This design was run with a modified .lib file in place of the original IHP SG13G2 PDK's. Gate delays, capacitances and power were changed (see the excerpt below), so these are not the results of the original IHP SG13G2. The PDK's .lef, .gds and wire RC files are unchanged.

<file path="src/rtl/mcoc_fetch_pkg.sv">
// Shared fetch-unit constants and the queue entry type.
// Used by the fetch top level and its halfword queue.
package mcoc_fetch_pkg;

  localparam logic [1:0] FCMD_IDLE = 2'b00;
  localparam logic [1:0] FCMD_RD16 = 2'b01;
  localparam logic [1:0] FCMD_RD32 = 2'b11;

  typedef struct packed {
    logic [15:0] hw;
    logic [15:0] adr;
  } fetch_ent_t;

endpackage

</file>
<file path="src/rtl/mcoc_fetch_q.sv">
// Halfword+address queue: up to two writes and one pop per cycle.
// Slot wr0 is always the lower-address halfword and is written first.
module mcoc_fetch_q
  import mcoc_fetch_pkg::*;
#(
  parameter int QDEPTH = 4
) (
  input  logic                       clk,
  input  logic                       rst,
  input  logic                       clr,
  input  logic [1:0]                 wr_n,
  input  fetch_ent_t                 wr0,
  input  fetch_ent_t                 wr1,
  input  logic                       pop,
  output fetch_ent_t                 head,
  output logic [$clog2(QDEPTH):0]    cnt
);

  localparam int AW = $clog2(QDEPTH);

  fetch_ent_t       mem [QDEPTH];
  logic [AW-1:0]    rd_ptr;
  logic [AW-1:0]    wr_ptr;
  logic             pop_ok;

  assign pop_ok = pop && (cnt != '0);
  assign head   = mem[rd_ptr];

  // Storage needs no reset: pointers and count decide what is visible.
  always_ff @(posedge clk) begin
    if (wr_n != 2'd0) mem[wr_ptr] <= wr0;
    if (wr_n == 2'd2) mem[wr_ptr + AW'(1)] <= wr1;
  end

  always_ff @(posedge clk) begin
    if (rst || clr) begin
      rd_ptr <= '0;
      wr_ptr <= '0;
      cnt    <= '0;
    end else begin
      wr_ptr <= wr_ptr + AW'(wr_n);
      if (pop_ok) rd_ptr <= rd_ptr + AW'(1);
      cnt <= cnt + (AW+1)'(wr_n) - (AW+1)'(pop_ok);
    end
  end

endmodule

</file>
<file path="src/rtl/mcoc_fetch.sv">
// Instruction fetch front end: issues 16/32-bit reads, tracks the one
// in-flight response and feeds a halfword queue; jmp redirects the stream.
module mcoc_fetch
  import mcoc_fetch_pkg::*;
#(
  parameter logic [15:0] RST_VEC = 16'h0000,
  parameter int          QDEPTH  = 4
) (
  input  logic        clk,
  input  logic        rst,
  output logic [1:0]  fcmd,
  output logic [15:0] fadr,
  input  logic [31:0] fdat,
  input  logic        jmp,
  input  logic [15:0] jadr,
  output logic [15:0] ir,
  output logic [15:0] ipc,
  output logic        ir_vld,
  input  logic        ir_ack
);

  localparam int CW = $clog2(QDEPTH) + 1;

  logic [15:0]   fptr;
  logic [1:0]    pend_n;
  logic [15:0]   pend_adr;
  logic [CW-1:0] q_cnt;
  logic [CW:0]   occ;
  logic          pop;
  logic [1:0]    fcmd_c;
  logic [1:0]    wr_n;
  fetch_ent_t    wr0;
  fetch_ent_t    wr1;
  fetch_ent_t    head;

  // Consumer handshake: the head halfword transfers in any cycle where
  // ir_vld and ir_ack are both high; ir_ack alone is ignored.
  assign ir_vld = !rst && (q_cnt != '0);
  assign pop    = ir_vld && ir_ack;
  assign ir     = ir_vld ? head.hw  : 16'h0000;
  assign ipc    = ir_vld ? head.adr : 16'h0000;

  // Occupancy the queue would reach if everything in flight lands now.
  assign occ = (CW+1)'(q_cnt) + (CW+1)'(pend_n) - (CW+1)'(pop);

  always_comb begin
    fcmd_c = FCMD_IDLE;
    if (!rst && !jmp) begin
      if (!fptr[1] && occ <= (CW+1)'(QDEPTH - 2))
        fcmd_c = FCMD_RD32;
      else if (occ <= (CW+1)'(QDEPTH - 1))
        fcmd_c = FCMD_RD16;
    end
  end

  assign fcmd = fcmd_c;
  assign fadr = rst ? RST_VEC : fptr;

  // The response is only enqueued when neither rst nor jmp is active,
  // because the queue clear wins over the write in the same cycle.
  always_comb begin
    wr_n = 2'd0;
    wr0  = '0;
    wr1  = '0;
    if (pend_n == 2'd2) begin
      wr_n = 2'd2;
      wr0  = fetch_ent_t'{hw: fdat[31:16], adr: pend_adr};
      wr1  = fetch_ent_t'{hw: fdat[15:0],  adr: pend_adr + 16'd2};
    end else if (pend_n == 2'd1) begin
      wr_n = 2'd1;
      wr0  = fetch_ent_t'{hw: fdat[15:0],  adr: pend_adr};
    end
  end

  always_ff @(posedge clk) begin
    if (rst) begin
      fptr     <= RST_VEC;
      pend_n   <= 2'd0;
      pend_adr <= RST_VEC;
    end else if (jmp) begin
      fptr     <= jadr & 16'hFFFE;
      pend_n   <= 2'd0;
      pend_adr <= fptr;
    end else begin
      pend_adr <= fptr;
      case (fcmd_c)
        FCMD_RD32: begin
          fptr   <= fptr + 16'd4;
          pend_n <= 2'd2;
        end
        FCMD_RD16: begin
          fptr   <= fptr + 16'd2;
          pend_n <= 2'd1;
        end
        default: pend_n <= 2'd0;
      endcase
    end
  end

  mcoc_fetch_q #(.QDEPTH(QDEPTH)) u_q (
    .clk  (clk),
    .rst  (rst),
    .clr  (jmp),
    .wr_n (wr_n),
    .wr0  (wr0),
    .wr1  (wr1),
    .pop  (pop),
    .head (head),
    .cnt  (q_cnt)
  );

endmodule
</file>
<file path="config.mk">
export PLATFORM = ihp-sg13g2
export DESIGN_NAME = mcoc_fetch
export DESIGN_NICKNAME = d
export VERILOG_FILES = /design/src/rtl/mcoc_fetch_pkg.sv /design/src/rtl/mcoc_fetch_q.sv /design/src/rtl/mcoc_fetch.sv
export SDC_FILE = /design/constraint.sdc
export NUM_CORES = 1
export LEC_CHECK = 0
export ABC_AREA = 1
export BUFFER_PORTS_ARGS = -buffer_cell sg13g2_buf_2
export CAP_MARGIN = 5
export CORE_MARGIN = 20
export CORE_UTILIZATION = 23
export CTS_CLUSTER_SIZE = 5
export DETAILED_ROUTE_END_ITERATION = 7
export LIB_FILES = /design/modified/sg13g2_stdcell_typ_1p20V_25C.lib
export MAX_ROUTING_LAYER = Metal4
export SYNTH_ARGS = -nofsm -noshare
export SYNTH_HDL_FRONTEND = slang
export SYNTH_SLANG_ARGS = --single-unit
</file>
<file path="constraint.sdc">
create_clock -name clk -period 1.7 [get_ports clk]
set_input_delay 0.085 -clock clk [delete_from_list [all_inputs] [get_ports clk]]
set_output_delay 0.085 -clock clk [all_outputs]
set_load 0.02 [all_outputs]
</file>
<file path="ihp-sg13g2_excerpts/config.mk">
# Some lines of ihp-sg13g2/config.mk
# A value set with ?= is a default, which the design's own settings replace.
export DONT_USE_CELLS += \
sg13g2_lgcp_1 \
sg13g2_sighold \
sg13g2_slgcp_1 \
sg13g2_dfrbp_2
export MIN_ROUTING_LAYER    ?= Metal2
export MAX_ROUTING_LAYER    ?= Metal5
</file>
<file path="ihp-sg13g2_excerpts/tech.lef">
# Some lines of ihp-sg13g2/lef/sg13g2_tech.lef
LAYER Metal2
  TYPE ROUTING ;
  DIRECTION VERTICAL ;
  PITCH 0.48 ;
  WIDTH 0.20 ;
END Metal2
LAYER Metal3
  TYPE ROUTING ;
  DIRECTION HORIZONTAL ;
  PITCH 0.42 ;
  WIDTH 0.20 ;
END Metal3
LAYER Metal4
  TYPE ROUTING ;
  DIRECTION VERTICAL ;
  PITCH 0.48 ;
  WIDTH 0.20 ;
END Metal4
LAYER Metal5
  TYPE ROUTING ;
  DIRECTION HORIZONTAL ;
  PITCH 0.42 ;
  WIDTH 0.20 ;
END Metal5
# Some lines of ihp-sg13g2/lef/sg13g2_stdcell.lef
SITE CoreSite
  CLASS CORE ;
  SIZE 0.48 BY 3.78 ;
END CoreSite
</file>
<file path="ihp-sg13g2_excerpts/setRC.tcl">
# Some lines of ihp-sg13g2/setRC.tcl
# kohm/um and pF/um, for estimates until the routed wires are extracted.
set_layer_rc -layer Metal2 -resistance 2.53519E-03 -capacitance 1.69121E-04
set_layer_rc -layer Metal3 -resistance 1.54329E-03 -capacitance 1.82832E-04
set_layer_rc -layer Metal4 -resistance 6.31424E-04 -capacitance 1.66454E-04
set_layer_rc -layer Metal5 -resistance 6.84051E-04 -capacitance 8.57431E-05
set_wire_rc -signal -resistance 2.07259E-03 -capacitance 1.73072E-04
set_wire_rc -clock -resistance 2.48603E-03 -capacitance 1.44812E-04
</file>
<file path="ihp-sg13g2_excerpts/modified/cells.lib">
/* modified .lib (not the original values) */
/* An excerpt, not the whole library; the values are the modified ones that the flow read. It holds,
   for a selection of cell families, the type with the most total area after synthesis of the first
   run. Some cells of the worst setup path after synthesis of the first run are included. Some of
   that path's arcs have their delay table, with only the index points near the path's slews and
   loads. Further tables are examples, with their first few index points only. Other cells,
   attributes and tables are omitted. */
/* /design/modified/sg13g2_stdcell_typ_1p20V_25C.lib (modified) */
library (sg13g2_stdcell_typ_1p20V_25C) {
  delay_model : table_lookup;
  capacitive_load_unit (1,pf);
  leakage_power_unit : "1pW";
  time_unit : "1ns";
  voltage_unit : "1V";
  input_threshold_pct_fall : 50;
  input_threshold_pct_rise : 50;
  nom_voltage : 1.2;
  output_threshold_pct_fall : 50;
  output_threshold_pct_rise : 50;
  slew_lower_threshold_pct_fall : 20;
  slew_lower_threshold_pct_rise : 20;
  slew_upper_threshold_pct_fall : 80;
  slew_upper_threshold_pct_rise : 80;
  power_lut_template (POWER_7x7ds1) {
    variable_1 : input_transition_time;
    variable_2 : total_output_net_capacitance;
  }
  lu_table_template (TIMING_DELAY_7x7ds1) {
    variable_1 : input_net_transition;
    variable_2 : total_output_net_capacitance;
  }
  power_lut_template (passive_POWER_7x1ds1) {
    variable_1 : input_transition_time;
  }
  cell (sg13g2_a21oi_1) {
    area : 9.072;
    cell_leakage_power : 78.9891;
    pin (Y) {
      direction : "output";
      function : "!((A1*A2)+B1)";
      timing () {
        related_pin : "A1";
        timing_sense : negative_unate;
        timing_type : combinational;
        cell_rise (TIMING_DELAY_7x7ds1) {
          index_1 ("0.0186, 0.0966, 0.174");
          index_2 ("0.001, 0.0234");
          values ( \
            "0.0328371, 0.125092", \
            "0.0508535, 0.147813", \
            "0.0607156, 0.166916" \
          );
        }
      }
      internal_power () {
        related_pin : "B1";
        rise_power (POWER_7x7ds1) {
          index_1 ("0.0186, 0.0966, 0.174");
          index_2 ("0.001, 0.0234, 0.039");
          values ( \
            "0.00191816, 0.00230087, 0.00226557", \
            "0.00186732, 0.00208801, 0.00212909", \
            "0.00199903, 0.00202253, 0.00207343" \
          );
        }
      }
    }
    pin (A1) {
      direction : "input";
      capacitance : 0.00301392;
      rise_capacitance : 0.00298592;
      fall_capacitance : 0.00304192;
    }
    pin (A2) {
      direction : "input";
      capacitance : 0.00304949;
      rise_capacitance : 0.00309582;
      fall_capacitance : 0.00300316;
    }
    pin (B1) {
      direction : "input";
      capacitance : 0.00287829;
      rise_capacitance : 0.0029488;
      fall_capacitance : 0.00280779;
    }
  }
  cell (sg13g2_and2_1) {
    area : 9.072;
    cell_leakage_power : 112.84;
    pin (X) {
      direction : "output";
      function : "(A*B)";
    }
    pin (A) {
      direction : "input";
      capacitance : 0.00272054;
      rise_capacitance : 0.00272248;
      fall_capacitance : 0.00271859;
    }
    pin (B) {
      direction : "input";
      capacitance : 0.00271365;
      rise_capacitance : 0.00277077;
      fall_capacitance : 0.00265653;
    }
  }
  cell (sg13g2_and3_1) {
    area : 12.7008;
    pin (X) {
      direction : "output";
      function : "(A*B*C)";
      timing () {
        related_pin : "A";
        timing_sense : positive_unate;
        timing_type : combinational;
        cell_rise (TIMING_DELAY_7x7ds1) {
          index_1 ("0.0966, 0.174");
          index_2 ("0.001, 0.0234");
          values ( \
            "0.096143, 0.156276", \
            "0.114431, 0.175777" \
          );
        }
      }
    }
    pin (A) {
      direction : "input";
      capacitance : 0.00271322;
      rise_capacitance : 0.0027056;
      fall_capacitance : 0.00272083;
    }
    pin (B) {
      direction : "input";
      capacitance : 0.00269042;
      rise_capacitance : 0.00273549;
      fall_capacitance : 0.00264535;
    }
    pin (C) {
      direction : "input";
      capacitance : 0.00269905;
      rise_capacitance : 0.00275697;
      fall_capacitance : 0.00264113;
    }
  }
  cell (sg13g2_buf_1) {
    area : 7.2576;
    cell_leakage_power : 93.7694;
    pin (X) {
      direction : "output";
      function : "A";
    }
    pin (A) {
      direction : "input";
      capacitance : 0.00314611;
      rise_capacitance : 0.00318689;
      fall_capacitance : 0.00310533;
    }
  }
  cell (sg13g2_buf_8) {
    area : 23.5872;
    pin (X) {
      direction : "output";
      function : "A";
      timing () {
        related_pin : "A";
        timing_sense : positive_unate;
        timing_type : combinational;
        cell_rise (TIMING_DELAY_7x7ds1) {
          index_1 ("0.0186, 0.0966");
          index_2 ("0.001, 0.1872");
          values ( \
            "0.0430202, 0.0991075", \
            "0.0721324, 0.129125" \
          );
        }
      }
    }
    pin (A) {
      direction : "input";
      capacitance : 0.0119064;
      rise_capacitance : 0.0121053;
      fall_capacitance : 0.0117076;
    }
  }
  cell (sg13g2_dfrbpq_1) {
    area : 48.9888;
    cell_leakage_power : 362.466;
    pin (Q) {
      direction : "output";
      function : "IQ";
      timing () {
        related_pin : "CLK";
        timing_sense : non_unate;
        timing_type : rising_edge;
        cell_rise (TIMING_DELAY_7x7ds1) {
          index_1 ("0.0186, 0.0966");
          index_2 ("0.001, 0.0234");
          values ( \
            "0.143807, 0.203832", \
            "0.178372, 0.238926" \
          );
        }
      }
    }
    pin (CLK) {
      direction : "input";
      capacitance : 0.00285277;
      rise_capacitance : 0.00305843;
      fall_capacitance : 0.00261283;
      internal_power () {
        rise_power (passive_POWER_7x1ds1) {
          index_1 ("0.0186, 0.0966");
          values ( \
            "0.0107154, 0.0103407" \
          );
        }
      }
    }
    pin (D) {
      direction : "input";
      capacitance : 0.00146221;
      rise_capacitance : 0.00145182;
      fall_capacitance : 0.00147261;
    }
    pin (RESET_B) {
      direction : "input";
      capacitance : 0.00523926;
      rise_capacitance : 0.00524949;
      fall_capacitance : 0.00523073;
    }
    ff (IQ,IQN) {
      clear : "RESET_B'";
      clocked_on : "CLK";
      next_state : "D";
    }
  }
  cell (sg13g2_inv_1) {
    area : 5.4432;
    cell_leakage_power : 77.4939;
    pin (Y) {
      direction : "output";
      function : "!(A)";
      timing () {
        related_pin : "A";
        timing_sense : negative_unate;
        timing_type : combinational;
        cell_fall (TIMING_DELAY_7x7ds1) {
          index_1 ("0.0186, 0.0966");
          index_2 ("0.001, 0.0234");
          values ( \
            "0.0180943, 0.0656549", \
            "0.0361126, 0.107244" \
          );
        }
      }
      internal_power () {
        related_pin : "A";
        rise_power (POWER_7x7ds1) {
          index_1 ("0.0186, 0.0966, 0.174");
          index_2 ("0.001, 0.0234, 0.039");
          values ( \
            "0.00197388, 0.00253829, 0.00253053", \
            "0.0019733, 0.00222411, 0.00232376", \
            "0.00221182, 0.00215169, 0.0022119" \
          );
        }
      }
    }
    pin (A) {
      direction : "input";
      capacitance : 0.00349829;
      rise_capacitance : 0.00356142;
      fall_capacitance : 0.00343517;
    }
  }
  cell (sg13g2_nand2_1) {
    area : 7.2576;
    cell_leakage_power : 72.3086;
    pin (Y) {
      direction : "output";
      function : "!(A*B)";
    }
    pin (A) {
      direction : "input";
      capacitance : 0.00386715;
      rise_capacitance : 0.00392304;
      fall_capacitance : 0.00381125;
    }
    pin (B) {
      direction : "input";
      capacitance : 0.00399068;
      rise_capacitance : 0.00414868;
      fall_capacitance : 0.00383267;
    }
  }
  cell (sg13g2_nand3_1) {
    area : 9.072;
    pin (Y) {
      direction : "output";
      function : "!(A*B*C)";
      timing () {
        related_pin : "A";
        timing_sense : negative_unate;
        timing_type : combinational;
        cell_fall (TIMING_DELAY_7x7ds1) {
          index_1 ("0.0186, 0.0966");
          index_2 ("0.001, 0.0234");
          values ( \
            "0.0439296, 0.180243", \
            "0.0694206, 0.217081" \
          );
        }
      }
    }
    pin (A) {
      direction : "input";
      capacitance : 0.00385889;
      rise_capacitance : 0.00390709;
      fall_capacitance : 0.00381069;
    }
    pin (B) {
      direction : "input";
      capacitance : 0.00403272;
      rise_capacitance : 0.00417398;
      fall_capacitance : 0.00389145;
    }
    pin (C) {
      direction : "input";
      capacitance : 0.00399209;
      rise_capacitance : 0.00415434;
      fall_capacitance : 0.00382984;
    }
  }
  cell (sg13g2_nor2_1) {
    area : 7.2576;
    cell_leakage_power : 79.6066;
    pin (Y) {
      direction : "output";
      function : "!(A+B)";
    }
    pin (A) {
      direction : "input";
      capacitance : 0.00392248;
      rise_capacitance : 0.00388571;
      fall_capacitance : 0.00395924;
    }
    pin (B) {
      direction : "input";
      capacitance : 0.00376559;
      rise_capacitance : 0.00386067;
      fall_capacitance : 0.00367049;
    }
  }
  cell (sg13g2_nor2_2) {
    area : 10.8864;
    pin (Y) {
      direction : "output";
      function : "!(A+B)";
      timing () {
        related_pin : "B";
        timing_sense : negative_unate;
        timing_type : combinational;
        cell_rise (TIMING_DELAY_7x7ds1) {
          index_1 ("0.0186, 0.0966, 0.174");
          index_2 ("0.001, 0.0234, 0.039");
          values ( \
            "0.0360306, 0.115208, 0.168171", \
            "0.0598385, 0.154561, 0.208713", \
            "0.0720894, 0.187471, 0.246413" \
          );
        }
      }
    }
    pin (A) {
      direction : "input";
      capacitance : 0.00748628;
      rise_capacitance : 0.0074273;
      fall_capacitance : 0.00754526;
    }
    pin (B) {
      direction : "input";
      capacitance : 0.00722957;
      rise_capacitance : 0.00741894;
      fall_capacitance : 0.00704019;
    }
  }
  cell (sg13g2_o21ai_1) {
    area : 9.072;
    cell_leakage_power : 122.841;
    pin (Y) {
      direction : "output";
      function : "!((A1+A2)*B1)";
      timing () {
        related_pin : "A1";
        timing_sense : negative_unate;
        timing_type : combinational;
        cell_rise (TIMING_DELAY_7x7ds1) {
          index_1 ("0.0186, 0.0966, 0.174");
          index_2 ("0.001, 0.0234");
          values ( \
            "0.070852, 0.237045", \
            "0.101069, 0.271394", \
            "0.120717, 0.300791" \
          );
        }
      }
    }
    pin (A1) {
      direction : "input";
      capacitance : 0.00488875;
      rise_capacitance : 0.00502306;
      fall_capacitance : 0.00475443;
    }
    pin (A2) {
      direction : "input";
      capacitance : 0.00484387;
      rise_capacitance : 0.00511493;
      fall_capacitance : 0.00457281;
    }
    pin (B1) {
      direction : "input";
      capacitance : 0.00465396;
      rise_capacitance : 0.00478445;
      fall_capacitance : 0.00452348;
    }
  }
  cell (sg13g2_tiehi) {
    area : 7.2576;
    cell_leakage_power : 34.8397;
    pin (L_HI) {
      direction : "output";
      function : "1";
    }
  }
  cell (sg13g2_xnor2_1) {
    area : 14.5152;
    cell_leakage_power : 225.93;
    pin (Y) {
      direction : "output";
      function : "!(A^B)";
      timing () {
        related_pin : "A";
        timing_sense : non_unate;
        timing_type : combinational;
        cell_rise (TIMING_DELAY_7x7ds1) {
          index_1 ("0.0186, 0.0966, 0.174");
          index_2 ("0.001, 0.0234");
          values ( \
            "0.0674512, 0.231155", \
            "0.101603, 0.271043", \
            "0.122819, 0.305495" \
          );
        }
      }
    }
    pin (A) {
      direction : "input";
      capacitance : 0.00624019;
      rise_capacitance : 0.00627703;
      fall_capacitance : 0.00620335;
    }
    pin (B) {
      direction : "input";
      capacitance : 0.00564802;
      rise_capacitance : 0.00567167;
      fall_capacitance : 0.00562438;
    }
  }
}
</file>
The following results are with the modified .lib, not the original.
; Word-level counts from Yosys, hierarchy flattened
; Memory sizes are Yosys's and may differ from the RTL's. A register that Yosys moved wholly into a read port is not among the register bits.
; Index checks and enable logic that the tools add are counted.
[word_totals]
out_inout_bits = 51
inputBits = 52
word_cells = 59
ramBits = 128
memories = 1
reg_bits = 41
[op_classes]
n_lt_le_gt_ge = 2
n_reduce_logical = 14
n_eq_ne = 5
n_addsub = 10
mux = 20
[memory_table]
columns = name, words, width, read_ports, rd_ports_with_merged_regs, wr, line
row1 = u_q.mem, 4, 32, 1, 1, 2, mcoc_fetch_q.sv:21  ; fetch_ent_t mem [QDEPTH];
[op_table]
columns = op, count
row1 = 32-bit 2-to-1 mux, 3
row2 = 16-bit 2-to-1 mux, 4
row3 = 16-bit by 2-bit adder with 16-bit output (second input constant), 2
row4 = 16-bit one-hot mux with 2 select lines, 1
row5 = 16-bit by 3-bit adder with 16-bit output (second input constant), 1
row6 = 2-bit 2-to-1 mux, 5
row7 = 4-bit by 2-bit <= comparator with 1-bit output (second input constant), 2
row8 = 2-bit == test (second input constant), 3
row9 = 1-bit 2-to-1 mux, 6
row10 = 3-bit nonzero test, 2
row11 = 1-bit logical AND, 5
row12 = 2-bit by 1-bit adder with 2-bit output (second input constant), 2
row13 = 3-bit by 2-bit adder with 4-bit output, 1
row14 = 2-bit by 1-bit == test with 1-bit output (second input constant), 2
row15 = 2-bit one-hot mux with 2 select lines, 1
row16 = 2-bit nonzero test, 2
row17 = 4-bit by 1-bit subtractor with 4-bit output, 1
row18 = 3-bit by 2-bit adder with 3-bit output, 1
row19 = 1-bit logical NOT, 3
row20 = 3-bit by 1-bit subtractor with 3-bit output, 1
row21 = 2-bit adder, 1
row22 = 2-bit OR reduction, 1
row23 = 1-bit logical OR, 1

; Longest topological paths before layout
; Gate-level depths: netlist of the first run.
[depth]
depth_word = 11
ltp_mapped = 18
mapped_depth_nobuf = 16

; Modules after synthesis
; Synthesis of the first run repeated with hierarchy kept, for this count alone.
[hier_totals]
cells_unflattened = 1308
hier_area_um2 = 18081.4
[modules_own_cells]
columns = module, cells_per_inst, seq_area_each_um2, n_inst, area_each_um2
row1 = mcoc_fetch_q, 926, 6711.5, 1, 13676.6
row2 = mcoc_fetch, 382, 1567.6, 1, 4404.8

; Least setup slack after synthesis of the first run
; OpenSTA, ideal clock, no wires.
[synth_path]
path_type = register to register
startpoint = reg pend_adr[2]
endpoint = mem u_q.mem[2][15] (netlist name)
path_buffers = 2
slack_ns = 0.191
period_less_slack_ns = 1.509
arrival_time_ns = 1.402
required_ns = 1.593
setup_ns = 0.107
stages_incl_launch_ff = 15
path_cell_list = dfrbpq_1 > nand3_1 > nor2_2 > nand2_2 > nor3_2 > and3_1 > buf_8 > and3_2 > and3_2 > buf_8 > nand3_1 > a21oi_1 > inv_1 > a21oi_1 > inv_1
[synth_lines]
columns = item, line
row1 = from (decl), mcoc_fetch.sv:26  ; logic [15:0] pend_adr;
row2 = from (signal assigned), mcoc_fetch.sv:83  ; pend_adr <= fptr;
row3 = from (signal assigned), mcoc_fetch.sv:85  ; pend_adr <= fptr;
row4 = to (decl), mcoc_fetch_q.sv:21

; Use of the excerpt's cells after synthesis of the first run
[synth_cell_usage]
columns = lib_cell, count, total_area_um2
row1 = dfrbpq_1, 165, 8083.2
row2 = a21oi_1, 295, 2676.2
row3 = inv_1, 234, 1273.7
row4 = nor2_1, 120, 870.9
row5 = o21ai_1, 94, 852.8
row6 = nand2_1, 84, 609.6
row7 = buf_1, 81, 587.9
row8 = and2_1, 18, 163.3
row9 = nand3_1, 9, 81.6
row10 = nor2_2, 7, 76.2
row11 = and3_1, 5, 63.5
row12 = buf_8, 2, 47.2
row13 = xnor2_1, 3, 43.5
row14 = tiehi, 1, 7.3
row15 = types not in the excerpt (19), 189, 2021.2
row16 = total, 1307, 17458.2

; Worst setup path after synthesis of the first run, arc by arc
; OpenSTA, ideal clock, no wires.
[synth_path_start]
path_type = register to register
launch_clock_arrival_ns = 0.0000
[synth_path_arcs]
columns = lib_cell, arc, edges, in_slew_ns, fanout, load_pF, arc_delay_ns
row1 = dfrbpq_1, CLK->Q, rise->rise, 0.0000, 4, 0.0148, 0.1724
row2 = nand3_1, B->Y, rise->fall, 0.0644, 2, 0.0105, 0.1279
row3 = nor2_2, B->Y, fall->rise, 0.1129, 3, 0.0154, 0.1259
row4 = nand2_2, A->Y, rise->fall, 0.1090, 3, 0.0141, 0.0862
row5 = nor3_2, C->Y, fall->rise, 0.0677, 4, 0.0140, 0.1402
row6 = and3_1, A->X, rise->rise, 0.1490, 1, 0.0121, 0.1387
row7 = buf_8, A->X, rise->rise, 0.0546, 5, 0.0192, 0.0620
row8 = and3_2, A->X, rise->rise, 0.0191, 2, 0.0101, 0.1027
row9 = and3_2, A->X, rise->rise, 0.0377, 1, 0.0121, 0.1122
row10 = buf_8, A->X, rise->rise, 0.0406, 4, 0.0182, 0.0565
row11 = nand3_1, A->Y, rise->fall, 0.0182, 4, 0.0122, 0.1118
row12 = a21oi_1, A1->Y, fall->rise, 0.1243, 1, 0.0036, 0.0658
row13 = inv_1, A->Y, rise->fall, 0.0526, 1, 0.0030, 0.0312
row14 = a21oi_1, A1->Y, fall->rise, 0.0206, 1, 0.0036, 0.0439
row15 = inv_1, A->Y, rise->fall, 0.0426, 1, 0.0015, 0.0248
[synth_path_end]
arrival_time_ns = 1.4023
required_ns = 1.5934
slack_ns = 0.1911

The following results are with the modified .lib, not the original.
==> flow_summary_export.csv, run 1 <==
group,metric,value,unit
run_status,status,"complete, but fails checks",
run_status,violations,"fanout limit",
global_routing,grt_start_max_net_pins,17,
routing,routed_wl,42.2,mm
timing,grt_setup_unrepaired,"true",
yosys,yosysTopAreaCellShare,46.3,%
routing,wl_metal4,1.31,mm
final_layout,final_core_util,29.5,%
global_routing,antenna_found_initial,0,
pwr,p_per_area,549,nW/um^2
final_layout,layout_commonest_cell,"a21oi_1",
floorplanning,start_util,23.3,%
yosys,yosys_warnings,1,
clock_network,tritoncts,"done",
setup_path,path_class,"reg -> reg",
timing,min_period,1.66,ns
setup_path,reg2reg_slack,0.04,ns
setup_path,cp_common_cell,"nor2_2",
place,dp_hpwl,33.4,mm
global_routing,grt_pass1_wl,64.7,mm
global_routing,grt_usage,7.63,%
setup_path,critPathLaunchType,"register",
timing,finalCritPeriodShare,97.7,%
routing,vias,9552,
yosys,postSynthAreaPerCell,13.4,sq um
global_routing,grt_overflow,0,
setup_path,crit_chain,"nand3_1 -> nor2_2 -> nand2_2 -> nor3_2 -> and3_2 -> nand3_1 -> nor2_2 -> buf_2 -> nor2_2 -> nor2_2 -> a21o_1 -> a21oi_2 -> inv_2",
routing,ant_nets,0,
job,cap_viol_max_count,0,
floorplanning,die_h,316,um
routing,wl_per_cell,24.7,um
pwr,p_leak,2.10,uW
routing,drtPass1Iterations,5,
routing,drc,0,
worst_hold_path,min_to,"u_q.mem[2][30]$_DFFE_PP_",
clock_network,clockBufferDepth,3,
timing,drv_slew,0,
setup_path,cp_slowest_stage_delay,0.18,ns
yosys,seq_area_frac_synth,46.3,%
clock_network,clockRootBuffer,"buf_8",
timing,clock.fmax,0.602,GHz
routing,first_iter_violations,567,
setup_path,worstRegToRegCells,13,
timing,fin_skew,0.00948,ns
floorplanning,rows,72,
yosys,synth_cell_type_count,33,
timing,slew_headroom,81.6,%
floorplanning,core_region_area,74900,sq um
clock_network,cts_buffers,49,
worst_hold_path,hold_path_class,"in -> reg",
yosys,ys_seq_elements,165,
floorplanning,ioPinCount,103,
timing,whs,0.0289,ns
yosys,yosysTopAreaCell,"dfrbpq_1",
global_routing,grt_pass1_vias,9858,
timing,worst_slew_pin_slew,0.461,ns
setup_path,endpoint_kind,"register",
worst_hold_path,min-delay-start,"fdat[30]",
clock_network,worstSkewPairLatency,0.33,ns
worst_hold_path,min_path_cells,3,
setup_path,rr_endpoint,"u_q.mem[2][13]$_DFFE_PP_",
setup_path,cp_max_fo,5,
final_layout,diodes,0,
final_layout,final_cell_mix,"a21oi_1, inv_1, tiehi",
floorplanning,tap_cells,0,
place,globalplace.congestion,0.639,
routing,wl_metal3,20.0,mm
pwr,peakVddDrop,0.00970,V
yosys,syn_area,17500,sq um
final_layout,nNetsFinal,1760,
setup_path,timing.rr.start,"pend_adr[2]$_DFF_P_",
setup_path,cp_slowest_cell,"dfrbpq_2",
pwr,fin_total_pwr,12100,uW
final_layout,area_delta_synth_final,26.4,%
floorplanning,die_w,316,um
clock_network,cts_sinks,165,
setup_path,required,1.92,ns
final_layout,final_layout_size_suffix_gt1_share,12.6,%
place,numPortBuffers,99,
clock_network,htree_num_levels,5,
setup_path,critPathLaunch,"pend_adr[2]$_DFF_P_",
timing,drv_fanout,1,
timing,final-setup-viol-count,0,
yosys,syn_inst,1307,
clock_network,path_clk_slew,0.02,ns
floorplanning,dieArea,99600,sq um
routing,routed_via_density,5.58,
setup_path,cp.arrival,1.88,ns
timing,hold_viol,0,
yosys,synth_area_leaders,"dfrbpq_1, a21oi_1, inv_1",
routing,metal2_length,20.9,mm
-- layout make-up --
cell class	instances	area [sq um]
tie cells	167	1210
repair buffers	280	2610
multi-input cells	801	7260
clock buffers	54	1540
fillers	5095	52800
inverters	244	1350
flip-flops and latches	165	8090
-- registers in the layout, summed over array words and instances, names as in the netlist, named ones only --
| register | flops |
|---|---|
| u_q.mem | 124 |
| fptr | 15 |
| pend_adr | 15 |
| u_q.cnt | 3 |
| pend_n | 2 |
| u_q.rd_ptr | 2 |
| u_q.wr_ptr | 2 |
-- power breakdown --
part	internal, uW	switching, uW
clock	2120	1530
combinational	628	1020
sequential	6470	342
total	9220	2900
-- cells in the mapped netlist --
| cell | count |
|---|---|
| xor2_1 | 1 |
| buf_1 | 81 |
| nor2b_1 | 7 |
| buf_4 | 3 |
| a21oi_1 | 295 |
| dfrbpq_1 | 165 |
| tielo | 1 |
| nor2_1 | 120 |
| nor4_1 | 1 |
| nand2_1 | 84 |
| nand3b_1 | 1 |
| buf_8 | 2 |
| nor3_2 | 2 |
| nand2_2 | 2 |
| inv_1 | 234 |
| nor2_2 | 7 |
| a22oi_1 | 96 |
| and3_1 | 5 |
| nor2b_2 | 1 |
| nand3_1 | 9 |
| a221oi_1 | 3 |
| xnor2_1 | 3 |
| a21o_1 | 7 |
| and2_1 | 18 |
| tiehi | 1 |
| a21oi_2 | 9 |
| o21ai_1 | 94 |
| buf_2 | 9 |
| and3_2 | 3 |
| nor3_1 | 19 |
| nand2b_1 | 11 |
| inv_2 | 10 |
| nand4_1 | 3 |
-- metal layers --
layer	global-route usage (%)	up-vias	part of all wire (%)
Metal1	-	5067	-
Metal2	12.8	4257	50
Metal3	9.57	228	47
Metal4	0.0214	0	3.1
Metal5	-	-	0
-- cell families after synthesis --
family	after synthesis	share of synthesized area, %
DFF	165	46.3
xor gates and xnor gates	4	0.333
AOI/OAI and AO/OA	504	27.7
buffers and inverters	339	12.1
other	2	0.0831
and+or+nand+nor	293	13.5
-- how the worst max path moves through the flow --
stage	slack, ns	cells after the start	end
3_3_place_gp	0.14	12	u_q.mem[0][13]$_DFFE_PP_
2_1_floorplan	0.19	14	u_q.mem[2][15]$_DFFE_PP_
4_1_cts	0.007	9	fcmd[1]
6_report	0.04	13	u_q.mem[2][13]$_DFFE_PP_
5_1_grt	-0.08	13	u_q.mem[2][13]$_DFFE_PP_
3_5_place_dp	0.07	12	u_q.mem[2][13]$_DFFE_PP_
-- repair_timing --
item / in CTS / in global routing
hold buffers: 33 / 0
resized for setup: 0 / 9
setup buffers: 0 / 12
hold endpoints to repair: 78 / 0
setup endpoints to repair: 0 / 56
-- stage by stage --
stage	std cells	TNS, ns	setup WS [ns]	instance area [sq um]
CTS	1699	0	0.00737	22000
detailed placement	1612	0	0.0737	19900
global placement	1612	0	0.141	19900
finish	1711	0	0.0393	22100
floorplan	1472	0	0.191	18700
global route	1711	-0.668	-0.0838	22100
-- worst max-delay path: cells and delay by family, from the launching register on --
kind,cells,cell delay (ns)
compound gates,2,0.15
simple gates,9,1.12
buf+inv,2,0.11
flops,1,0.18
No activity file was read; power rests on OpenSTA's default activity.
==> run 2, diff against run 1 <==
Settings changed: CORE_UTILIZATION 23 to 40.
The following results are with the modified .lib, not the original.
==> flow_summary_export.csv, run 2 (synthesized netlist as in run 1, its figures left out) <==
group,metric,value,unit
setup_path,critPathLaunchType,"register",
worst_hold_path,hold_path_class,"in -> reg",
setup_path,endpoint_kind,"register",
final_layout,area_delta_synth_final,26.5,%
timing,fin_skew,0.00890,ns
floorplanning,die_w,249,um
place,numPortBuffers,99,
setup_path,required,1.91,ns
setup_path,reg2reg_slack,0.09,ns
worst_hold_path,min_path_cells,3,
worst_hold_path,min_to,"u_q.rd_ptr[0]$_SDFFE_PP0P_",
pwr,power.net_switching,2870,uW
global_routing,grt_pass1_wl,63.2,mm
floorplanning,start_util,41.1,%
floorplanning,ioPinCount,103,
floorplanning,tap_cells,0,
run_status,status,"complete, but fails checks",
final_layout,diodes,0,
timing,worst_slew_pin_slew,0.369,ns
timing,min_period,1.61,ns
final_layout,largest_register_ffs,124,
pwr,p_sw_share,23.8,%
pwr,clkPwrFrac,30.0,%
timing,finalCritPeriodShare,94.4,%
global_routing,top_usage_layer,"Metal2",
timing,hold_viol,0,
place,globalplace.congestion,0.650,
worst_hold_path,min-delay-start,"ir_ack",
global_routing,metal3_usage,14.3,%
pwr,pwr-share-seq,56.4,%
timing,grt_setup_unrepaired,"true",
pwr,p_leak,0.892,uW
setup_path,timing.rr.start,"u_q.cnt[2]$_SDFF_PP0_",
pwr,p_per_area,547,nW/um^2
setup_path,path_class,"reg -> reg",
timing,final-setup-viol-count,0,
final_layout,largest_register,"u_q.mem",
pwr,fin_total_pwr,12100,uW
timing,fin_setup_tns,0,ns
final_layout,nNetsFinal,1770,
final_layout,fin_cells,1721,
setup_path,critPathLaunch,"u_q.cnt[2]$_SDFF_PP0_",
timing,whs,0.0464,ns
pwr,peakVddDrop,0.0181,V
clock_network,clockBufferDepth,3,
clock_network,worstSkewPairLatency,0.32,ns
setup_path,cp_max_fo,5,
final_layout,final_cell_mix,"a21oi_1, inv_1, tiehi",
timing,slew_headroom,85.3,%
final_layout,final_layout_size_suffix_gt1_share,11.9,%
clock_network,htree_num_levels,5,
global_routing,grt_usage,12.0,%
global_routing,grt_start_max_net_pins,17,
run_status,violations,"fanout limit",
place,dp_hpwl,31.2,mm
clock_network,path_clk_slew,0.02,ns
routing,drtPass1Iterations,5,
setup_path,cp.arrival,1.81,ns
floorplanning,die_h,249,um
pwr,pwr-share-comb,13.6,%
timing,clock.fmax,0.623,GHz
timing,drv_slew,0,
pwr,p_int,9210,uW
job,cap_viol_max_count,0,
clock_network,cts_sinks,165,
routing,wl_per_cell,23.5,um
final_layout,layout_commonest_cell,"a21oi_1",
routing,drc,0,
global_routing,antenna_found_initial,0,
clock_network,clockRootBuffer,"buf_8",
routing,routed_via_density,5.67,
routing,routed_wl,40.5,mm
routing,ant_nets,0,
timing,drv_fanout,1,
setup_path,worstRegToRegCells,13,
global_routing,gr-usage-metal2,21.0,%
routing,first_iter_violations,480,
global_routing,use_metal4,0.142,%
clock_network,cts_buffers,49,
floorplanning,rows,54,
final_layout,reg.largest.list,"u_q.mem x124, fptr x15, pend_adr x15",
floorplanning,dieArea,62000,sq um
setup_path,rr_endpoint,"fptr[6]$_SDFFE_PP0P_",
floorplanning,core_region_area,42500,sq um
routing,vias,9762,
place,place_inst,1620,
global_routing,grt_pass1_vias,9769,
global_routing,grt_overflow,0,
clock_network,tritoncts,"done",
run 2: cell types whose count changed in the layout (fill, tap and decap cells not counted), sizes merged:
| cell | delta |
|---|---|
| buf | +9 |
| dlygate4sd3 | +1 |
run 2: layout make-up:
type / instances / area, sq um
Clock buffer: 54 / 1540
Sequential cell: 165 / 8090
Inverter: 244 / 1350
Fill cell: 2517 / 20400
Timing Repair Buffer: 290 / 2620
Tie cell: 167 / 1210
Multi-Input combinational cell: 801 / 7290
run 2: layer usage:
| metal | wire length (um) | vias up |
|---|---|---|
| Metal3 | 18500 | 263 |
| Metal2 | 20400 | 4388 |
| Metal4 | 1580 | 0 |
| Metal5 | 0 | - |
| Metal1 | - | 5111 |
run 2: what timing repair did:
item                                    4_1_cts  5_1_grt
hold buffers                                 34        0
endpoints found under the hold margin        75        0
endpoints found under the setup margin        0       40
gates resized for setup                       0       13
setup buffers                                 0       13
run 2: how the worst max path moves through the flow:
stage                                           to  slack (ns)  cells past startpoint
after floorplan           u_q.mem[2][15]$_DFFE_PP_        0.19                     14
after global placement    u_q.mem[2][14]$_DFFE_PP_        0.14                     13
after detailed placement  u_q.mem[0][15]$_DFFE_PP_        0.08                     12
after CTS                                  fcmd[1]        0.04                      9
after global routing                       fcmd[1]       -0.06                      9
final                         fptr[6]$_SDFFE_PP0P_        0.09                     13
run 2: metrics by stage:
| stage | area (sq um) | utilization [%] | setup WS [ns] |
|---|---|---|---|
| finish | 22100 | 52.0 | 0.0945 |
| global route | 22100 | 52.0 | -0.0639 |
| CTS | 22000 | 51.6 | 0.0423 |
| detailed placement | 19900 | 46.7 | 0.0777 |
| global placement | 19900 | 46.7 | 0.141 |
| floorplan | 18700 | - | 0.191 |
run 2: critical path, cell delays in order (launching register included):
cell and delay (ns):
dfrbpq_1 0.20, inv_2 0.05, nand2_1 0.06, nand4_1 0.18, buf_1 0.11, a21oi_1 0.07, inv_1 0.04, nand2_1 0.04
a21oi_1 0.09, buf_1 0.12, nor2_2 0.13, a22oi_1 0.05, dlygate4sd3_1 0.30, a21oi_1 0.05
run 2: power groups by stage:
stage / sequential, uW / clock [uW] / combinational (uW)
after CTS: 6820 / 3660 / 1630
after detailed placement: 6850 / 0 / 1570
after global routing: 6880 / 3860 / 1870
final: 6820 / 3620 / 1650
after floorplan: 6750 / 0 / 1160
after global placement: 6830 / 0 / 1530
==> run 3, diff against run 2 <==
Settings changed: PLACE_DENSITY_LB_ADDON from default to 0.2.
Clock period 1.7 ns to 2.1 ns, I/O delays scaled along.
The following results are with the modified .lib, not the original.
==> flow_summary_export.csv, run 3 (synthesized netlist as in run 1, its figures left out) <==
group,metric,value,unit
run_status,status,"complete, but fails checks",
run_status,violations,"fanout limit",
clock_network,ctsResizeCount,0,
clock_network,cts_setup_buffers,0,
setup_path,crit_buf_inv,4,
setup_path,cp_slowest_cell,"nor2_1",
global_routing,grt_pass1_wl,61.8,mm
timing,fin_skew,0.00533,ns
routing,drc,0,
routing,ant_nets,0,
floorplanning,die_h,249,um
job,cap_viol_max_count,0,
pwr,pwr-share-comb,13.4,%
setup_path,endpoint_kind,"register",
timing,fin_setup_tns,0,ns
setup_path,path_class,"reg -> reg",
routing,vias,9467,
clock_network,path_clk_slew,0.02,ns
floorplanning,rows,54,
final_layout,final_core_util,51.3,%
timing,slew_headroom,80.0,%
clock_network,htree_num_levels,5,
routing,wl_per_cell,23.6,um
timing,min_period,1.79,ns
setup_path,cp.arrival,2.00,ns
global_routing,grt_start_max_net_pins,17,
setup_path,cp_slowest_stage_delay,0.33,ns
timing,finalCritPeriodShare,85.4,%
pwr,p_leak,0.888,uW
routing,first_iter_violations,501,
pwr,p_sw_share,23.8,%
floorplanning,core_region_area,42500,sq um
floorplanning,tap_cells,0,
pwr,peakVddDrop,0.00921,V
final_layout,layout_commonest_cell,"a21oi_1",
setup_path,cpLargestDelayFamily,"simple AND/OR/NAND/NOR gates",
place,numPortBuffers,99,
global_routing,grt_pass1_vias,9506,
floorplanning,die_w,249,um
global_routing,grt_usage,11.8,%
clock_network,cts_sinks,165,
setup_path,reg2reg_slack,0.31,ns
pwr,pwr-share-seq,56.4,%
floorplanning,dieArea,62000,sq um
setup_path,cp_max_fo,8,
final_layout,largest_register,"u_q.mem",
clock_network,clockRootBuffer,"buf_8",
clock_network,hold_buffers,33,
final_layout,n_fill_cell,2619,
routing,routed_wl,39.8,mm
setup_path,rr_endpoint,"fptr[15]$_SDFFE_PP0P_",
setup_path,required,2.30,ns
pwr,p_int,7450,uW
timing,clock.fmax,0.558,GHz
place,dp_hpwl,30.7,mm
final_layout,diodes,0,
pwr,clkPwrFrac,30.2,%
timing,grt_setup_unrepaired,"false",
global_routing,grt_overflow,0,
final_layout,area_delta_synth_final,25.0,%
pwr,fin_total_pwr,9770,uW
worst_hold_path,min_path_cells,3,
timing,final-setup-viol-count,0,
clock_network,cts_buffers,49,
floorplanning,ioPinCount,103,
clock_network,worstSkewPairLatency,0.32,ns
timing,worst_slew_pin_slew,0.501,ns
clock_network,tritoncts,"done",
floorplanning,start_util,41.1,%
setup_path,timing.rr.start,"u_q.cnt[1]$_SDFF_PP0_",
timing,drv_fanout,1,
setup_path,cp_common_cell,"a21oi_1",
final_layout,final_cell_mix,"a21oi_1, inv_1, dfrbpq_1, tiehi, buf_1",
final_layout,reg.largest.list,"u_q.mem x124, fptr x15, pend_adr x15",
clock_network,clockBufferDepth,3,
routing,drtPass1Iterations,4,
routing,routed_via_density,5.60,
place,globalplace.congestion,0.646,
pwr,power.net_switching,2320,uW
timing,drv_slew,0,
pwr,p_per_area,448,nW/um^2
setup_path,worstRegToRegCells,12,
global_routing,antenna_found_initial,0,
worst_hold_path,hold_path_class,"in -> reg",
final_layout,largest_register_ffs,124,
setup_path,crit_chain,"inv_1 -> nand2_1 -> nand4_1 -> a21oi_1 -> inv_1 -> nand2_1 -> a21oi_1 -> buf_1 -> nor2_1 -> a22oi_1 -> dlygate4sd3_1 -> a21oi_1",
worst_hold_path,min-delay-start,"ir_ack",
timing,hold_viol,0,
setup_path,critPathLaunchType,"register",
final_layout,nNetsFinal,1739,
final_layout,final_layout_size_suffix_gt1_share,11.0,%
## run 3: worst max-delay path by stage
stage	start	to	slack, ns	depth (start not counted)
after global routing	u_q.cnt[1]$_SDFF_PP0_	fptr[1]$_SDFFE_PP0P_	0.11	12
after floorplan	pend_adr[2]$_DFF_P_	u_q.mem[2][15]$_DFFE_PP_	0.59	14
after CTS	u_q.cnt[1]$_SDFF_PP0_	fptr[1]$_SDFFE_PP0P_	0.31	12
final	u_q.cnt[1]$_SDFF_PP0_	fptr[15]$_SDFFE_PP0P_	0.31	12
after global placement	pend_adr[2]$_DFF_P_	u_q.mem[2][14]$_DFFE_PP_	0.43	13
after detailed placement	pend_adr[2]$_DFF_P_	u_q.mem[2][14]$_DFFE_PP_	0.36	13
## run 3: worst register-to-register path, delay by kind of cell (launching register included)
family,cells,stage delay [ns]
flip-flops,1,0.19
AO/OA/AOI/OAI,4,0.33
buffers and inverters,4,0.52
AND/OR/NAND/NOR,4,0.64
## run 3: power by group through the flow
stage / clock [uW] / combinational (uW) / sequential [uW]
final: 2960 / 1310 / 5510
after detailed placement: 0 / 1260 / 5540
after floorplan: 0 / 936 / 5470
after global routing: 3130 / 1490 / 5560
after global placement: 0 / 1230 / 5520
after CTS: 2990 / 1310 / 5510
## run 3: area by class of cell
class	count	area (sq um)	share of cell area (%)
tie	167	1210	5.55
multi-input combinational	801	7260	33.3
clock buffer	54	1540	7.06
sequential	165	8080	37.0
timing repair buffer	259	2380	10.9
inverter	244	1350	6.17
## run 3: per-layer routing
layer / routed length, um / track usage [%]
Metal3: 18800 / 14.4
Metal4: 908 / 0.00708
Metal2: 20000 / 20.2
Metal5: 0 / -
## run 3: through the flow
step	instance area, sq um	instances	hold WS (ns)	setup slack (ns)
3_3_place_gp	19700	1603	0.226	0.431
5_1_grt	21800	1690	0.0427	0.115
3_5_place_dp	19700	1603	0.229	0.364
4_1_cts	21800	1690	0.0392	0.309
2_1_floorplan	18700	1472	0.195	0.591
6_report	21800	1690	0.0619	0.307
